### config.mk
export PLATFORM = asap7
export DESIGN_NAME = arb_mux
export DESIGN_NICKNAME = d
export VERILOG_FILES = /design/src/rtl/mux_pkg.sv /design/src/rtl/rr_arbiter.sv /design/src/rtl/arb_mux.sv
export SDC_FILE = /design/constraint.sdc
export NUM_CORES = 1
export LEC_CHECK = 0
export BUFFER_PORTS_ARGS = -buffer_cell BUFx2_ASAP7_75t_R
export CAP_MARGIN = 30
export CORE_MARGIN = 1
export CORE_UTILIZATION = 47
export CORNER = WC
export DETAILED_ROUTE_END_ITERATION = 8
export GPL_ROUTABILITY_DRIVEN = 0
export MAX_ROUTING_LAYER = M5
export PLACE_DENSITY_LB_ADDON = 0.2
export SYNTH_ARGS = -nofsm -noshare
export SYNTH_HDL_FRONTEND = slang
export SYNTH_SLANG_ARGS = --single-unit
### constraint.sdc
# times in ps, capacitances in fF
create_clock -name i_clk -period 470 [get_ports i_clk]
set_input_delay 23.5 -clock i_clk [delete_from_list [all_inputs] [get_ports i_clk]]
set_output_delay 23.5 -clock i_clk [all_outputs]
set_load 3 [all_outputs]
### src/rtl/mux_pkg.sv
`default_nettype none
// ============================================================================
//  Module      : mux_pkg
//  Description : Shared types and helpers for the arbitrated N:1 register
//                mux (arb_mux) and its arbiter (rr_arbiter).
//                  arb_mode_e  - arbitration policy selector
//                  wrap_next() - modulo-N increment used for the RR pointer
//  Revision    : 1.0 - initial release
// ============================================================================
package mux_pkg;

    // Arbitration policy. ARB_RR rotates priority after every accepted
    // beat; ARB_FIXED always prefers the lowest-indexed requester.
    typedef enum logic {
        ARB_RR    = 1'b0,
        ARB_FIXED = 1'b1
    } arb_mode_e;

    // Smallest and largest supported channel counts.
    localparam int MIN_INPUTS = 2;
    localparam int MAX_INPUTS = 16;

    // (idx + 1) mod n, written as a compare so no divider is inferred.
    function automatic int unsigned wrap_next(input int unsigned idx,
                                              input int unsigned n);
        int unsigned nxt;
        nxt = idx + 1;
        if (nxt >= n) begin
            nxt = 0;
        end
        return nxt;
    endfunction

endpackage : mux_pkg
`default_nettype wire

### src/rtl/rr_arbiter.sv
`default_nettype none
// ============================================================================
//  Module      : rr_arbiter
//  Description : Purely combinational request arbiter. Searches the request
//                vector upward starting at a base index and wrapping from
//                NUM_INPUTS-1 to 0; the first asserted request wins.
//                In ARB_FIXED the base is forced to 0 (lowest index wins),
//                in ARB_RR the base is the caller's rotating pointer.
//  Ports       :
//      i_req        [NUM_INPUTS-1:0]  per-channel request
//      i_ptr        [SELECT_BITS-1:0] round-robin start pointer
//      i_mode       arb_mode_e        arbitration policy
//      o_grant      [NUM_INPUTS-1:0]  one-hot grant, zero when no request
//      o_grant_idx  [SELECT_BITS-1:0] binary index of the granted channel
//      o_grant_vld  1 bit             some request was granted
//  Revision    : 1.0 - initial release
// ============================================================================
module rr_arbiter
    import mux_pkg::*;
#(
    parameter  int NUM_INPUTS  = 4,
    localparam int SELECT_BITS = $clog2(NUM_INPUTS)
) (
    input  logic [NUM_INPUTS-1:0]  i_req,
    input  logic [SELECT_BITS-1:0] i_ptr,
    input  arb_mode_e              i_mode,
    output logic [NUM_INPUTS-1:0]  o_grant,
    output logic [SELECT_BITS-1:0] o_grant_idx,
    output logic                   o_grant_vld
);

    logic [SELECT_BITS-1:0] w_base;
    logic [SELECT_BITS-1:0] w_cand [NUM_INPUTS];

    assign w_base = (i_mode == ARB_FIXED) ? '0 : i_ptr;

    // Candidate g is the channel visited g steps after the base. The base is
    // always < NUM_INPUTS, so a single conditional subtract wraps it.
    for (genvar g = 0; g < NUM_INPUTS; g++) begin : g_cand
        logic [SELECT_BITS:0] w_sum;
        assign w_sum       = {1'b0, w_base} + (SELECT_BITS+1)'(g);
        assign w_cand[g]   = (w_sum >= (SELECT_BITS+1)'(NUM_INPUTS))
                           ? SELECT_BITS'(w_sum - (SELECT_BITS+1)'(NUM_INPUTS))
                           : SELECT_BITS'(w_sum);
    end

    // Walk the candidates in search order and keep the first hit.
    always_comb begin
        o_grant     = '0;
        o_grant_idx = '0;
        o_grant_vld = 1'b0;
        for (int off = 0; off < NUM_INPUTS; off++) begin
            if (!o_grant_vld && i_req[w_cand[off]]) begin
                o_grant_vld          = 1'b1;
                o_grant_idx          = w_cand[off];
                o_grant[w_cand[off]] = 1'b1;
            end
        end
    end

endmodule : rr_arbiter
`default_nettype wire

### src/rtl/arb_mux.sv
`default_nettype none
// ============================================================================
//  Module      : arb_mux
//  Description : N-to-1 arbitrated multiplexer with a single registered
//                output slot and valid/ready handshakes on both sides.
//                The arbiter picks one requesting channel; its payload is
//                captured into the output register whenever that register is
//                empty or being drained in the same cycle, so a continuously
//                ready sink sees one beat per cycle.
//  Ports       :
//      i_clk       1 bit                       clock, rising edge
//      i_rst_n     1 bit                       synchronous active-low reset
//      i_valid     [NUM_INPUTS-1:0]            per-channel request
//      i_data_bus  [NUM_INPUTS*DATA_WIDTH-1:0] channel k at [k*W +: W]
//      o_ready     [NUM_INPUTS-1:0]            per-channel accept (one-hot/0)
//      o_valid     1 bit                       output register holds a beat
//      o_data      [DATA_WIDTH-1:0]            registered payload
//      o_select    [SELECT_BITS-1:0]           source channel of o_data
//      i_ready     1 bit                       downstream accept
//  Revision    : 1.0 - initial release
// ============================================================================
module arb_mux
    import mux_pkg::*;
#(
    parameter  int        NUM_INPUTS  = 4,
    parameter  int        DATA_WIDTH  = 8,
    parameter  arb_mode_e ARB_MODE    = ARB_RR,
    localparam int        SELECT_BITS = $clog2(NUM_INPUTS)
) (
    input  logic                             i_clk,
    input  logic                             i_rst_n,
    input  logic [NUM_INPUTS-1:0]            i_valid,
    input  logic [NUM_INPUTS*DATA_WIDTH-1:0] i_data_bus,
    output logic [NUM_INPUTS-1:0]            o_ready,
    output logic                             o_valid,
    output logic [DATA_WIDTH-1:0]            o_data,
    output logic [SELECT_BITS-1:0]           o_select,
    input  logic                             i_ready
);

    // ------------------------------------------------------------------
    // State
    // ------------------------------------------------------------------
    logic                   valid_q,  valid_d;
    logic [DATA_WIDTH-1:0]  data_q,   data_d;
    logic [SELECT_BITS-1:0] select_q, select_d;
    logic [SELECT_BITS-1:0] rr_ptr_q, rr_ptr_d;

    // ------------------------------------------------------------------
    // Arbitration
    // ------------------------------------------------------------------
    logic [NUM_INPUTS-1:0]  w_grant;
    logic [SELECT_BITS-1:0] w_grant_idx;
    logic                   w_grant_vld;
    logic                   w_load_en;
    logic                   w_accept;
    logic [DATA_WIDTH-1:0]  w_sel_data;

    rr_arbiter #(
        .NUM_INPUTS (NUM_INPUTS)
    ) u_arbiter (
        .i_req       (i_valid),
        .i_ptr       (rr_ptr_q),
        .i_mode      (ARB_MODE),
        .o_grant     (w_grant),
        .o_grant_idx (w_grant_idx),
        .o_grant_vld (w_grant_vld)
    );

    // The slot can take a new beat when it is empty or draining now.
    assign w_load_en = !valid_q || i_ready;

    // Reset gates the accept so no upstream beat is consumed while the
    // register is being forced to its reset value.
    assign w_accept  = w_grant_vld && w_load_en && i_rst_n;
    assign o_ready   = w_accept ? w_grant : '0;

    assign w_sel_data = i_data_bus[w_grant_idx*DATA_WIDTH +: DATA_WIDTH];

    // ------------------------------------------------------------------
    // Next-state
    // ------------------------------------------------------------------
    always_comb begin
        valid_d  = valid_q;
        data_d   = data_q;
        select_d = select_q;
        rr_ptr_d = rr_ptr_q;
        if (w_accept) begin
            // An accept while draining simply replaces the beat.
            valid_d  = 1'b1;
            data_d   = w_sel_data;
            select_d = w_grant_idx;
            rr_ptr_d = SELECT_BITS'(wrap_next(int'(w_grant_idx),
                                              NUM_INPUTS));
        end else if (valid_q && i_ready) begin
            valid_d  = 1'b0;
        end
    end

    always_ff @(posedge i_clk) begin
        if (!i_rst_n) begin
            valid_q  <= 1'b0;
            data_q   <= '0;
            select_q <= '0;
            rr_ptr_q <= '0;
        end else begin
            valid_q  <= valid_d;
            data_q   <= data_d;
            select_q <= select_d;
            rr_ptr_q <= rr_ptr_d;
        end
    end

    assign o_valid  = valid_q;
    assign o_data   = data_q;
    assign o_select = select_q;

endmodule : arb_mux
`default_nettype wire

# After elaboration in Yosys (flattened, before gate mapping)
# Cells that the tools add are included.
# Widths: inputs -> output; s select.
# totals
output_inout_bits,15
word_cells,81
register_bits,13
in_bits,39
# op_classes
addsub,8
reduce_logical,16
n_lt_le_gt_ge,13
bitwise,3
shift,1
muxes,36
# op_table
op,count
$shiftx 32x6->8,1
$mux 4,5
$mux 2,9
$mux 1,14
$ge 3x3->1 const B,4
$lt 2x3->1 const B,4
$or 4x4->4,3
$logic_and 1x1->1,10
$bmux 1 s2,4
$demux 1 s2,4
$ge 2x1->1 const B,4
$sub 2x1->2 const B,4
$add 2x1->3 const B,2
$add 2x2->3 const B,2
$logic_not 1->1,4
$ge 2x3->1 const B,1
$reduce_bool 2->1,1
$logic_or 1x1->1,1

# Longest topological paths before layout
# Gate-level depths: netlist of run 1.
# logic_depth
word_depth,17
mapped_depth,8
depth_no_buf,6

# By module
# Synthesis of run 1 repeated with hierarchy kept, for this count alone.
# hier_totals
hier_cells,171
hier_area_um2,22.876
# modules_own_cells
mod,instances,area_per_inst_um2,seq_area_each_um2,cells_per_inst
arb_mux,1,15.528,3.791,103
rr_arbiter,1,7.348,0.000,68

# Worst setup path after synthesis of run 1
# No wires, ideal clock.
# synth_path
kind,reg-to-reg
startpoint,reg rr_ptr_q[1]
endpoint,reg data_q[0] (netlist: o_data[0])
stages_incl_launch_ff,8
synth_period_minus_slack_ps,412.7
n_path_buf,1
arrival_time_ps,383.2
setup_slack_ps,57.3
required_ps,440.5
setup_ps,29.5
cell_sequence,DFFHQNx1 -> AND2x2 -> AO21x2 -> AOI221x1 -> BUFx6f -> AND2x2 -> AO21x1 -> AO221x2
# synth_via
elab_chain_cells,16
word_cells_on_any_way,40
cone_classes,add/sub: 7; order compare: 4; shift: 1; mux: 20; reduce/logical: 8
# synth_lines
element,line,source
"start, declared",arb_mux.sv:47,"logic [SELECT_BITS-1:0] rr_ptr_q, rr_ptr_d;"
"start signal, assigned",arb_mux.sv:110,rr_ptr_q <= rr_ptr_d;
"parallel branches: the longest is 16 deep, another holds $add 2x1->3",n/a,
"end signal, assigned",arb_mux.sv:108,data_q <= data_d;
"end, declared",arb_mux.sv:45,"logic [DATA_WIDTH-1:0] data_q, data_d;"
# Parallel ways; which one is timed is not known. The select of a mux whose other input is x is not followed.
# A chain may end at the register's enable or synchronous reset.

# Worst setup path in the final report of run 1
# layout_path
startpoint,reg rr_ptr_q[1]
endpoint,out o_ready[1]
# layout_via
elab_chain_cells,17
word_cells_on_any_way,63
cone_classes,add/sub: 7; order compare: 12; mux: 29; bitwise: 3; reduce/logical: 12
# layout_lines
element,line,source
"parallel branches: the longest is 16 deep, another holds $add 2x1->3",n/a,
$mux 4 *,arb_mux.sv:76,assign o_ready = w_accept ? w_grant : '0;
"end, declared",arb_mux.sv:34,"output logic [NUM_INPUTS-1:0] o_ready,"
# Mark *: on every way between the ends. The select of a mux whose other input is x is not followed.

==> results.yml, run 1 <==
status:
  outcome: "completed"
yosys:
  ys_seq_elements: 13
  synthTopCellsByArea: "DFFHQNx1, AND2x2, OA21x2"
  synth_cells: 124
  yosys_warnings: 1
  yosys.area.top_type: "DFFHQNx1"
  syn_area_um2: 14.23
  synth_nets: 163
  avgSynthCellArea_um2: 0.1148
  seq_area_frac_synth: 0.2664
  ys_types: 27
  yosysTopAreaCellShare: 0.2664
worst_hold_path:
  hold_class: "input port to flop"
power:
  p_seq_frac: 0.361
  p_int_w: 0.00006177
  power_frac_comb: 0.477
  sw_frac_of_total: 0.3358
  peakVddDrop_v: 0.003469
  p_switching_w: 0.00003135
  p_per_area_nw_per_um2: 4691
  leakagePower_nw: 236.6
  pwr-share-clk: 0.162
routing:
  ant_nets: 0
  wire_per_inst_um: 1.451
  wl_um: 328
  dr_total_vias: 1329
  post-route-drc-count: 0
  firstDrtPassIters: 4
  drt_iter0_drc: 27
  via_per_inst: 5.881
floorplanning:
  ios: 54
  dieHeight_um: 7.502
  core.rowCount: 20
  core_um2: 29.45
  die_w_um: 7.502
  dieArea_um2: 56.28
  start_util: 0.4832
clock_network:
  clkLatencyLatePin_ps: 61
  cts.path.max_buffers: 2
  cts_inserted_buffers: 3
  cts_tree: "built"
  cts.sinks: 13
  htreeDepth: 1
  post_cts_resized: 0
  path_clk_slew_ps: 38
  root_buffer: "BUFx2"
critical_path:
  critical_path_class: "flop to output pin"
  cpMostUsedCell: "AND2x2"
  crit_chain: "AND2x2 -> AO21x2 -> AOI221x1 -> BUFx6f -> AND2x2 -> AND2x2 -> BUFx2"
  crit_path_end_kind: "output pin"
  critPathRequiredTime_ps: 447
  path_max_fanout: 4
  slowest_stage: "DFFHQNx1"
  max_stage_delay_ps: 103
  cp.arrival_ps: 419
  start_kind: "flop"
timing:
  worst_pin_slew_ps: 106.8
  fmax_mhz: 2259
  finClkSkew_ps: 4.359
  tns_ps: 0
  timing.final.crit_share: 0.9419
  slew_violations: 0
  slew_headroom: 0.6663
  finalCriticalPeriod_ps: 442.7
  setup_viol: 0
  hold_viol: 0
  rsz0062_at_grt: "no"
cells_and_area:
  area_delta_synth_final_pct: 39.86
  n_antenna_cell: 0
  drive_gt1_frac: 0.6183
  fin_nets: 226
  fin_cells: 226
grt:
  grtUsagem2: 0.1617
  grt_remaining_overflow: 0
  busiest_layer: "M2"
  grt_max_degree: 12
  grtUsagem3: 0.1386
  grt_pass1_wl_um: 554
  grt_pass1_vias: 1384
  grtUsagem4: 0.02103
  grt_use_total: 0.09472
place:
  dp.cells: 214
  port_buffers: 53
  dp_hpwl_um: 267
flow_run:
  drv_cap: 0
metal layers:
metal  routed length (um)  part of all wire
M7                      0                 0
M6                      0                 0
M5                     24             0.073
M4                     33              0.10
M3                    144              0.44
M2                    125              0.38
power groups by stage:
stage                     Combinational [W]   Clock, W  Sequential, W
after floorplan                   0.0000328          0      0.0000340
after global placement            0.0000422          0      0.0000347
after detailed placement          0.0000428          0      0.0000348
after CTS                         0.0000443  0.0000154      0.0000337
after global routing              0.0000467  0.0000164      0.0000339
final                             0.0000446  0.0000151      0.0000337
through the flow:
step	setup slack, ps	area (um^2)	hold slack (ps)	util	power (W)
after floorplan	57.28	14.23	34.98	-	0.00006682
final	27.33	19.90	12.75	0.6757	0.00009336
after global routing	11.06	19.90	8.867	0.6757	0.00009697
after CTS	11.39	19.68	1.469	0.6683	0.00009330
after detailed placement	53.53	19.00	63.11	0.6451	0.00007755
after global placement	60.58	19.00	63.02	0.6451	0.00007692
cell families after synthesis:
group,synth area share
DFF,0.2664
AOI/OAI and AO/OA,0.3463
and+or+nand+nor,0.2818
xor gates and xnor gates,0.01127
buffers and inverters,0.09426
critical path, delay by kind of cell (launching register included):
kind            cells  cell delay, ps
simple gates        3             103
flops               1             103
compound gates      2              77
buf+inv             2              73
what timing repair did:
item	4_1_cts	5_1_grt
hold buffers	2	1
pin swaps	0	0
hold endpoints to repair	2	1
setup endpoints to repair	1	1
setup buffers	3	2
cells in the mapped netlist (all sizes together):
cell type  instances
AND2              27
INV               16
DFFHQN            13
AO21              11
OA21               9
NAND2              8
AO221              7
BUF                7
AND3               5
AOI21              3
OAI21              3
OAI22              3
AO32               2
NOR2               2
OR2                2
AO22               1
AOI221             1
OA211              1
OA22               1
OR4                1
XNOR2              1
path summary, 6_finish.rpt:
path,startpoint,endpoint,slack (ps),depth (start not counted)
worst min-delay path,i_rst_n,o_valid,13,2
worst max register to register,rr_ptr_q[1],o_data[7],39,8
worst max-delay path,rr_ptr_q[1],o_ready[1],27,7
worst min register to register,o_select[0],o_select[0],80,1
cell type report:
type,instances,area (um^2)
repair buffers,65,4.841
clock buffers,4,0.2916
inverters,16,0.7144
well taps,40,1.166
fillers,167,9.550
flip-flops and latches,13,3.791
multi-input cells,88,9.098
flip-flops by register name, indices dropped and copies added (netlist names):
| name | count |
|---|---|
| o_data | 8 |
| o_select | 2 |
| o_valid | 1 |
| rr_ptr_q | 2 |
placed cells by master, fill, tap and decap left out, types with 2 or more instances in the layout:
cell	n
AND2x2	26
AND3x1	5
AO21x1	9
AO21x2	2
AO221x1	5
AO221x2	2
AO32x1	2
AOI21x1	3
BUFx2	66
BUFx3	2
DFFHQNx1	13
INVx1	15
NAND2x1	8
NOR2x1	2
OA21x2	9
OAI21x1	3
OAI22x1	3
OR2x2	2
Note: power is estimated with default switching activity, not from simulation.
==> run 2, diff against run 1 <==
--- a/config.mk
+++ b/config.mk
@@ -7,6 +7,7 @@
 export LEC_CHECK = 0
 export BUFFER_PORTS_ARGS = -buffer_cell BUFx2_ASAP7_75t_R
 export CAP_MARGIN = 30
+export CORE_ASPECT_RATIO = 0.75
 export CORE_MARGIN = 1
 export CORE_UTILIZATION = 47
 export CORNER = WC
==> run 2 against run 1 <==
Effect of this change:
- utilization decreased by 0.81 points
- hold slack got worse by 9.4 ps
- total power down 0.86%
- highest routed layer unchanged
- global-route usage grew 0.36 points
==> results.yml, run 2 (same netlist as run 1, synthesis figures left out) <==
clock_network:
  htreeDepth: 1
  cts_inserted_buffers: 3
  cts.sinks: 13
  root_buffer: "BUFx2"
  cts.path.max_buffers: 2
  cts_tree: "built"
  clkLatencyLatePin_ps: 62
  path_clk_slew_ps: 37
cells_and_area:
  fin_nets: 221
  final_area_um2: 19.36
  largest_register_ffs: 8
  final_common_cell: "BUFx2"
  drive_gt1_frac: 0.6133
  area_delta_synth_final_pct: 36.07
  n_antenna_cell: 0
  fill_cells: 171
  layout_common_cells: "BUFx2, AND2x2, INVx1"
  fin_cells: 215
place:
  dpl_cell_area_um2: 18.71
  dp_hpwl_um: 263.5
  port_buffers: 53
  dp.cells: 207
  pre_cts_slack_ps: 25.32
floorplanning:
  ios: 54
  die_w_um: 8.353
  core.rowCount: 17
  dieHeight_um: 6.765
  core_um2: 29.00
  start_util: 0.4907
  dieArea_um2: 56.51
timing:
  rsz0062_at_grt: "no"
  fin_ws_ps: 32.95
  worst_pin_slew_ps: 103.8
  hold_viol: 0
  finClkSkew_ps: 4.582
  setup_viol: 0
  tns_ps: 0
  fmax_mhz: 2288
  slew_headroom: 0.6757
  timing.final.crit_share: 0.9299
  finalCriticalPeriod_ps: 437.1
  slew_violations: 0
grt:
  grt_pass1_vias: 1278
  grt_remaining_overflow: 0
  grt_pass1_wl_um: 532
  grt_max_degree: 18
  grt_use_total: 0.09837
power:
  peakVddDrop_v: 0.001092
  p_total_w: 0.00009255
  leakagePower_nw: 231.1
  p_per_area_nw_per_um2: 4780
critical_path:
  ff2ff_path_depth: 8
  path_max_fanout: 14
  r2r-end: "o_data[0]"
  rrSetupSlack_ps: 43
  slowest_stage: "DFFHQNx1"
  critPathRequiredTime_ps: 447
  critical_path_class: "flop to output pin"
  cp.arrival_ps: 414
  crit_path_end_kind: "output pin"
  crit_chain: "AND2x2 -> AO21x2 -> AO221x2 -> AND3x1 -> BUFx2"
  max_stage_delay_ps: 109
  start_kind: "flop"
  r2r-start: "rr_ptr_q[1]"
worst_hold_path:
  min_to: "o_valid"
  hold_class: "input port to flop"
  worstHoldPathCells: 3
  hold_start: "i_ready"
routing:
  drt_iter0_drc: 23
  wire_per_inst_um: 1.521
  dr_total_vias: 1313
  post-route-drc-count: 0
  ant_nets: 0
  m3RoutedLength_um: 136
  via_per_inst: 6.107
  firstDrtPassIters: 2
  m2Wirelength_um: 125
  wl_um: 327
  wl_m4_um: 38
flow_run:
  drv_cap: 0
status:
  outcome: "completed"
run 2: changes by cell type in the layout (fill, tap and decap cells not counted):
cell     previous run  this run
AO221x1             5         4
AO221x2             2         3
BUFx2              66        62
BUFx3               2         1
run 2: critical path, delay by kind of cell (launching register included):
family,cells,cell delay [ps]
simple gates,2,84
flops,1,109
buf+inv,1,36
compound gates,2,122
run 2: metal layers:
metal / share of wire / track usage
M2: 0.38 / 0.1525
M5: 0.080 / 0.03624
M4: 0.12 / 0.03740
M6: 0 / -
M7: 0 / -
M3: 0.42 / 0.1442
run 2: what timing repair did:
item	4_1_cts	5_1_grt
hold endpoints to repair	2	0
setup endpoints to repair	1	2
setup buffers	0	2
gates resized for setup	1	3
hold buffers	2	0
run 2: area by class of cell:
| cell class | count | area [um^2] | area share |
|---|---|---|---|
| Clock buffer | 4 | 0.2916 | 0.01506 |
| Sequential cell | 13 | 3.791 | 0.1958 |
| Timing Repair Buffer | 60 | 4.461 | 0.2304 |
| Inverter | 16 | 0.7144 | 0.03690 |
| Multi-Input combinational cell | 88 | 9.113 | 0.4706 |
| Tap cell | 34 | 0.9914 | 0.05120 |
run 2: power by group:
part / internal [W] / leakage [nW] / switching [W]
clock network: 0.00000671 / 3.77 / 0.00000864
logic: 0.0000226 / 190 / 0.0000206
registers: 0.0000316 / 37.4 / 0.00000212
run 2: how the worst max path moves through the flow:
stage	start	endpoint	slack [ps]
4_1_cts	rr_ptr_q[1]	o_ready[2]	3
6_report	rr_ptr_q[1]	o_ready[2]	33
2_1_floorplan	rr_ptr_q[1]	o_data[0]	57
5_1_grt	rr_ptr_q[1]	o_ready[2]	16
3_3_place_gp	rr_ptr_q[1]	o_data[3]	33
3_5_place_dp	rr_ptr_q[1]	o_data[3]	25
run 2: through the flow:
stage	utilization	hold slack [ps]
6_report	0.6677	3.313
5_1_grt	0.6677	0.1055
4_1_cts	0.6611	2.409
3_5_place_dp	0.6450	64.07
3_3_place_gp	0.6450	62.77
2_1_floorplan	-	34.98
==> run 3, diff against run 2 <==
--- a/config.mk
+++ b/config.mk
@@ -9,12 +9,13 @@
 export CAP_MARGIN = 30
 export CORE_ASPECT_RATIO = 0.75
 export CORE_MARGIN = 1
-export CORE_UTILIZATION = 47
+export CORE_UTILIZATION = 43
 export CORNER = WC
 export DETAILED_ROUTE_END_ITERATION = 8
 export GPL_ROUTABILITY_DRIVEN = 0
 export MAX_ROUTING_LAYER = M5
 export PLACE_DENSITY_LB_ADDON = 0.2
+export SKIP_LAST_GASP = 1
 export SYNTH_ARGS = -nofsm -noshare
 export SYNTH_HDL_FRONTEND = slang
 export SYNTH_SLANG_ARGS = --single-unit
==> constraint.sdc (replaced) <==
# times in ps, capacitances in fF
create_clock -name i_clk -period 390 [get_ports i_clk]
set_input_delay 19.5 -clock i_clk [delete_from_list [all_inputs] [get_ports i_clk]]
set_output_delay 19.5 -clock i_clk [all_outputs]
set_load 3 [all_outputs]
==> run 3 against run 2 <==
Effect of this change:
- the flow now finishes with violations (negative setup slack)
- sequential power increased by 19%
- hold slack improved by 4.6 ps
- critical endpoint is now o_ready[1]
- die area increased by 6.8%
- critical path type unchanged
- non-clock buffer count increased by 11
- utilization decreased by 1.1 points
- combinational power increased by 41%
- total power increased by 29%
- clock-buffer cell count unchanged
==> results.yml, run 3 (same netlist as run 1, synthesis figures left out) <==
power:
  peakVddDrop_v: 0.001614
  leakagePower_nw: 267.4
  p_per_area_nw_per_um2: 5703
cells_and_area:
  final_common_cell: "BUFx2"
  drive_gt1_frac: 0.6354
  largest_register_ffs: 8
  layout_common_cells: "BUFx2, AND2x2, INVx1"
  fin_cells: 228
  post-route-util: 0.6562
  area_delta_synth_final_pct: 47.64
  n_antenna_cell: 0
  fin_nets: 232
timing:
  slew_violations: 0
  setup_viol: 8
  timing.final.crit_share: 1.049
  fmax_mhz: 2445
  fin_ws_ps: -19.07
  finClkSkew_ps: 4.093
  finalCriticalPeriod_ps: 409.1
  tns_ps: -120.5
  rsz0062_at_grt: "yes"
  hold_ws_ps: 7.892
  worst_pin_slew_ps: 82.57
  hold_viol: 0
  slew_headroom: 0.7420
grt:
  grt_max_degree: 15
  grt_use_total: 0.09925
  grt_pass1_wl_um: 604
  grt_pass1_vias: 1444
  grt_remaining_overflow: 0
critical_path:
  start_kind: "flop"
  critPathRequiredTime_ps: 371
  cpMostUsedCell: "BUFx6f"
  max_stage_delay_ps: 95
  cp.buffers_inverters: 3
  cp.arrival_ps: 390
  crit_chain: "BUFx3 -> AND3x1 -> AOI221x1 -> BUFx6f -> AND2x2 -> AND2x4 -> BUFx6f"
  crit_family: "simple AND/OR/NAND/NOR gates"
  slowest_stage: "DFFHQNx1"
  path_max_fanout: 3
  critical_path_class: "flop to output pin"
  crit_path_end_kind: "output pin"
place:
  port_buffers: 53
  dp.cells: 215
  dp_hpwl_um: 282.5
floorplanning:
  dieArea_um2: 60.34
  dieHeight_um: 6.982
  core_um2: 32.02
  die_w_um: 8.642
  start_util: 0.4444
  core.rowCount: 18
  ios: 54
clock_network:
  cts.path.max_buffers: 2
  cts.sinks: 13
  clkLatencyLatePin_ps: 61
  path_clk_slew_ps: 38
  cts_tree: "built"
  root_buffer: "BUFx2"
  htreeDepth: 1
  cts_inserted_buffers: 3
routing:
  via_per_inst: 6.057
  drt_iter0_drc: 24
  wl_um: 355
  wire_per_inst_um: 1.557
  dr_total_vias: 1381
  ant_nets: 0
  firstDrtPassIters: 2
  post-route-drc-count: 0
status:
  failed_checks: "negative setup slack"
  outcome: "finished, violations left"
worst_hold_path:
  hold_class: "input port to flop"
flow_run:
  drv_cap: 0
## run 3: final cells by class
class,instances,area (um^2)
repair buffers,71,5.701
clock buffers,4,0.2916
flip-flops and latches,13,3.791
inverters,16,0.7290
well taps,36,1.050
fillers,188,11.01
multi-input cells,88,9.448
## run 3: repair_timing
| action | in CTS | in global routing |
|---|---|---|
| pin swaps | 1 | 0 |
| setup endpoints to repair | 7 | 11 |
| endpoints found under the hold margin | 3 | 0 |
| hold buffers | 3 | 0 |
| gates resized for setup | 15 | 1 |
| setup buffers | 6 | 0 |
## run 3: worst register-to-register path: stages, from the launching register on
cell and delay, ps:
DFFHQNx1 96, AND2x2 42, AO21x2 41, AO221x1 52, BUFx3 37, BUFx6f 29
AND2x4 27, OA21x2 34, AO221x1 46
## run 3: power breakdown
group	total [W]	switching, W	internal, W
Sequential	0.0000402	0.00000213	0.0000381
Combinational	0.0000612	0.0000275	0.0000334
Clock	0.0000184	0.0000103	0.00000809
## run 3: worst paths after layout
| check | start | endpoint | slack, ps | cells after the start |
|---|---|---|---|---|
| worst max-delay path | rr_ptr_q[1] | o_ready[1] | -19 | 7 |
| worst min-delay path | i_rst_n | o_valid | 8 | 2 |
| worst max register to register | rr_ptr_q[1] | o_data[5] | -16 | 8 |
| worst min register to register | o_select[0] | o_select[0] | 78 | 1 |
## run 3: metal layers
metal,track usage,up-vias,wire [um]
M7,-,-,0
M6,-,0,0
M5,0.02388,0,19
M4,0.02767,27,27
M3,0.1465,91,157
M2,0.1726,704,151
M1,-,559,-
## run 3: stage by stage
stage	instance area (um^2)	total power, W	setup slack [ps]
2_1_floorplan	14.35	0.00008100	-18.09
3_3_place_gp	19.44	0.00009528	1.478
3_5_place_dp	19.44	0.00009609	-0.2080
4_1_cts	21.00	0.0001201	-19.13
5_1_grt	21.01	0.0001240	-32.52
6_report	21.01	0.0001198	-19.07
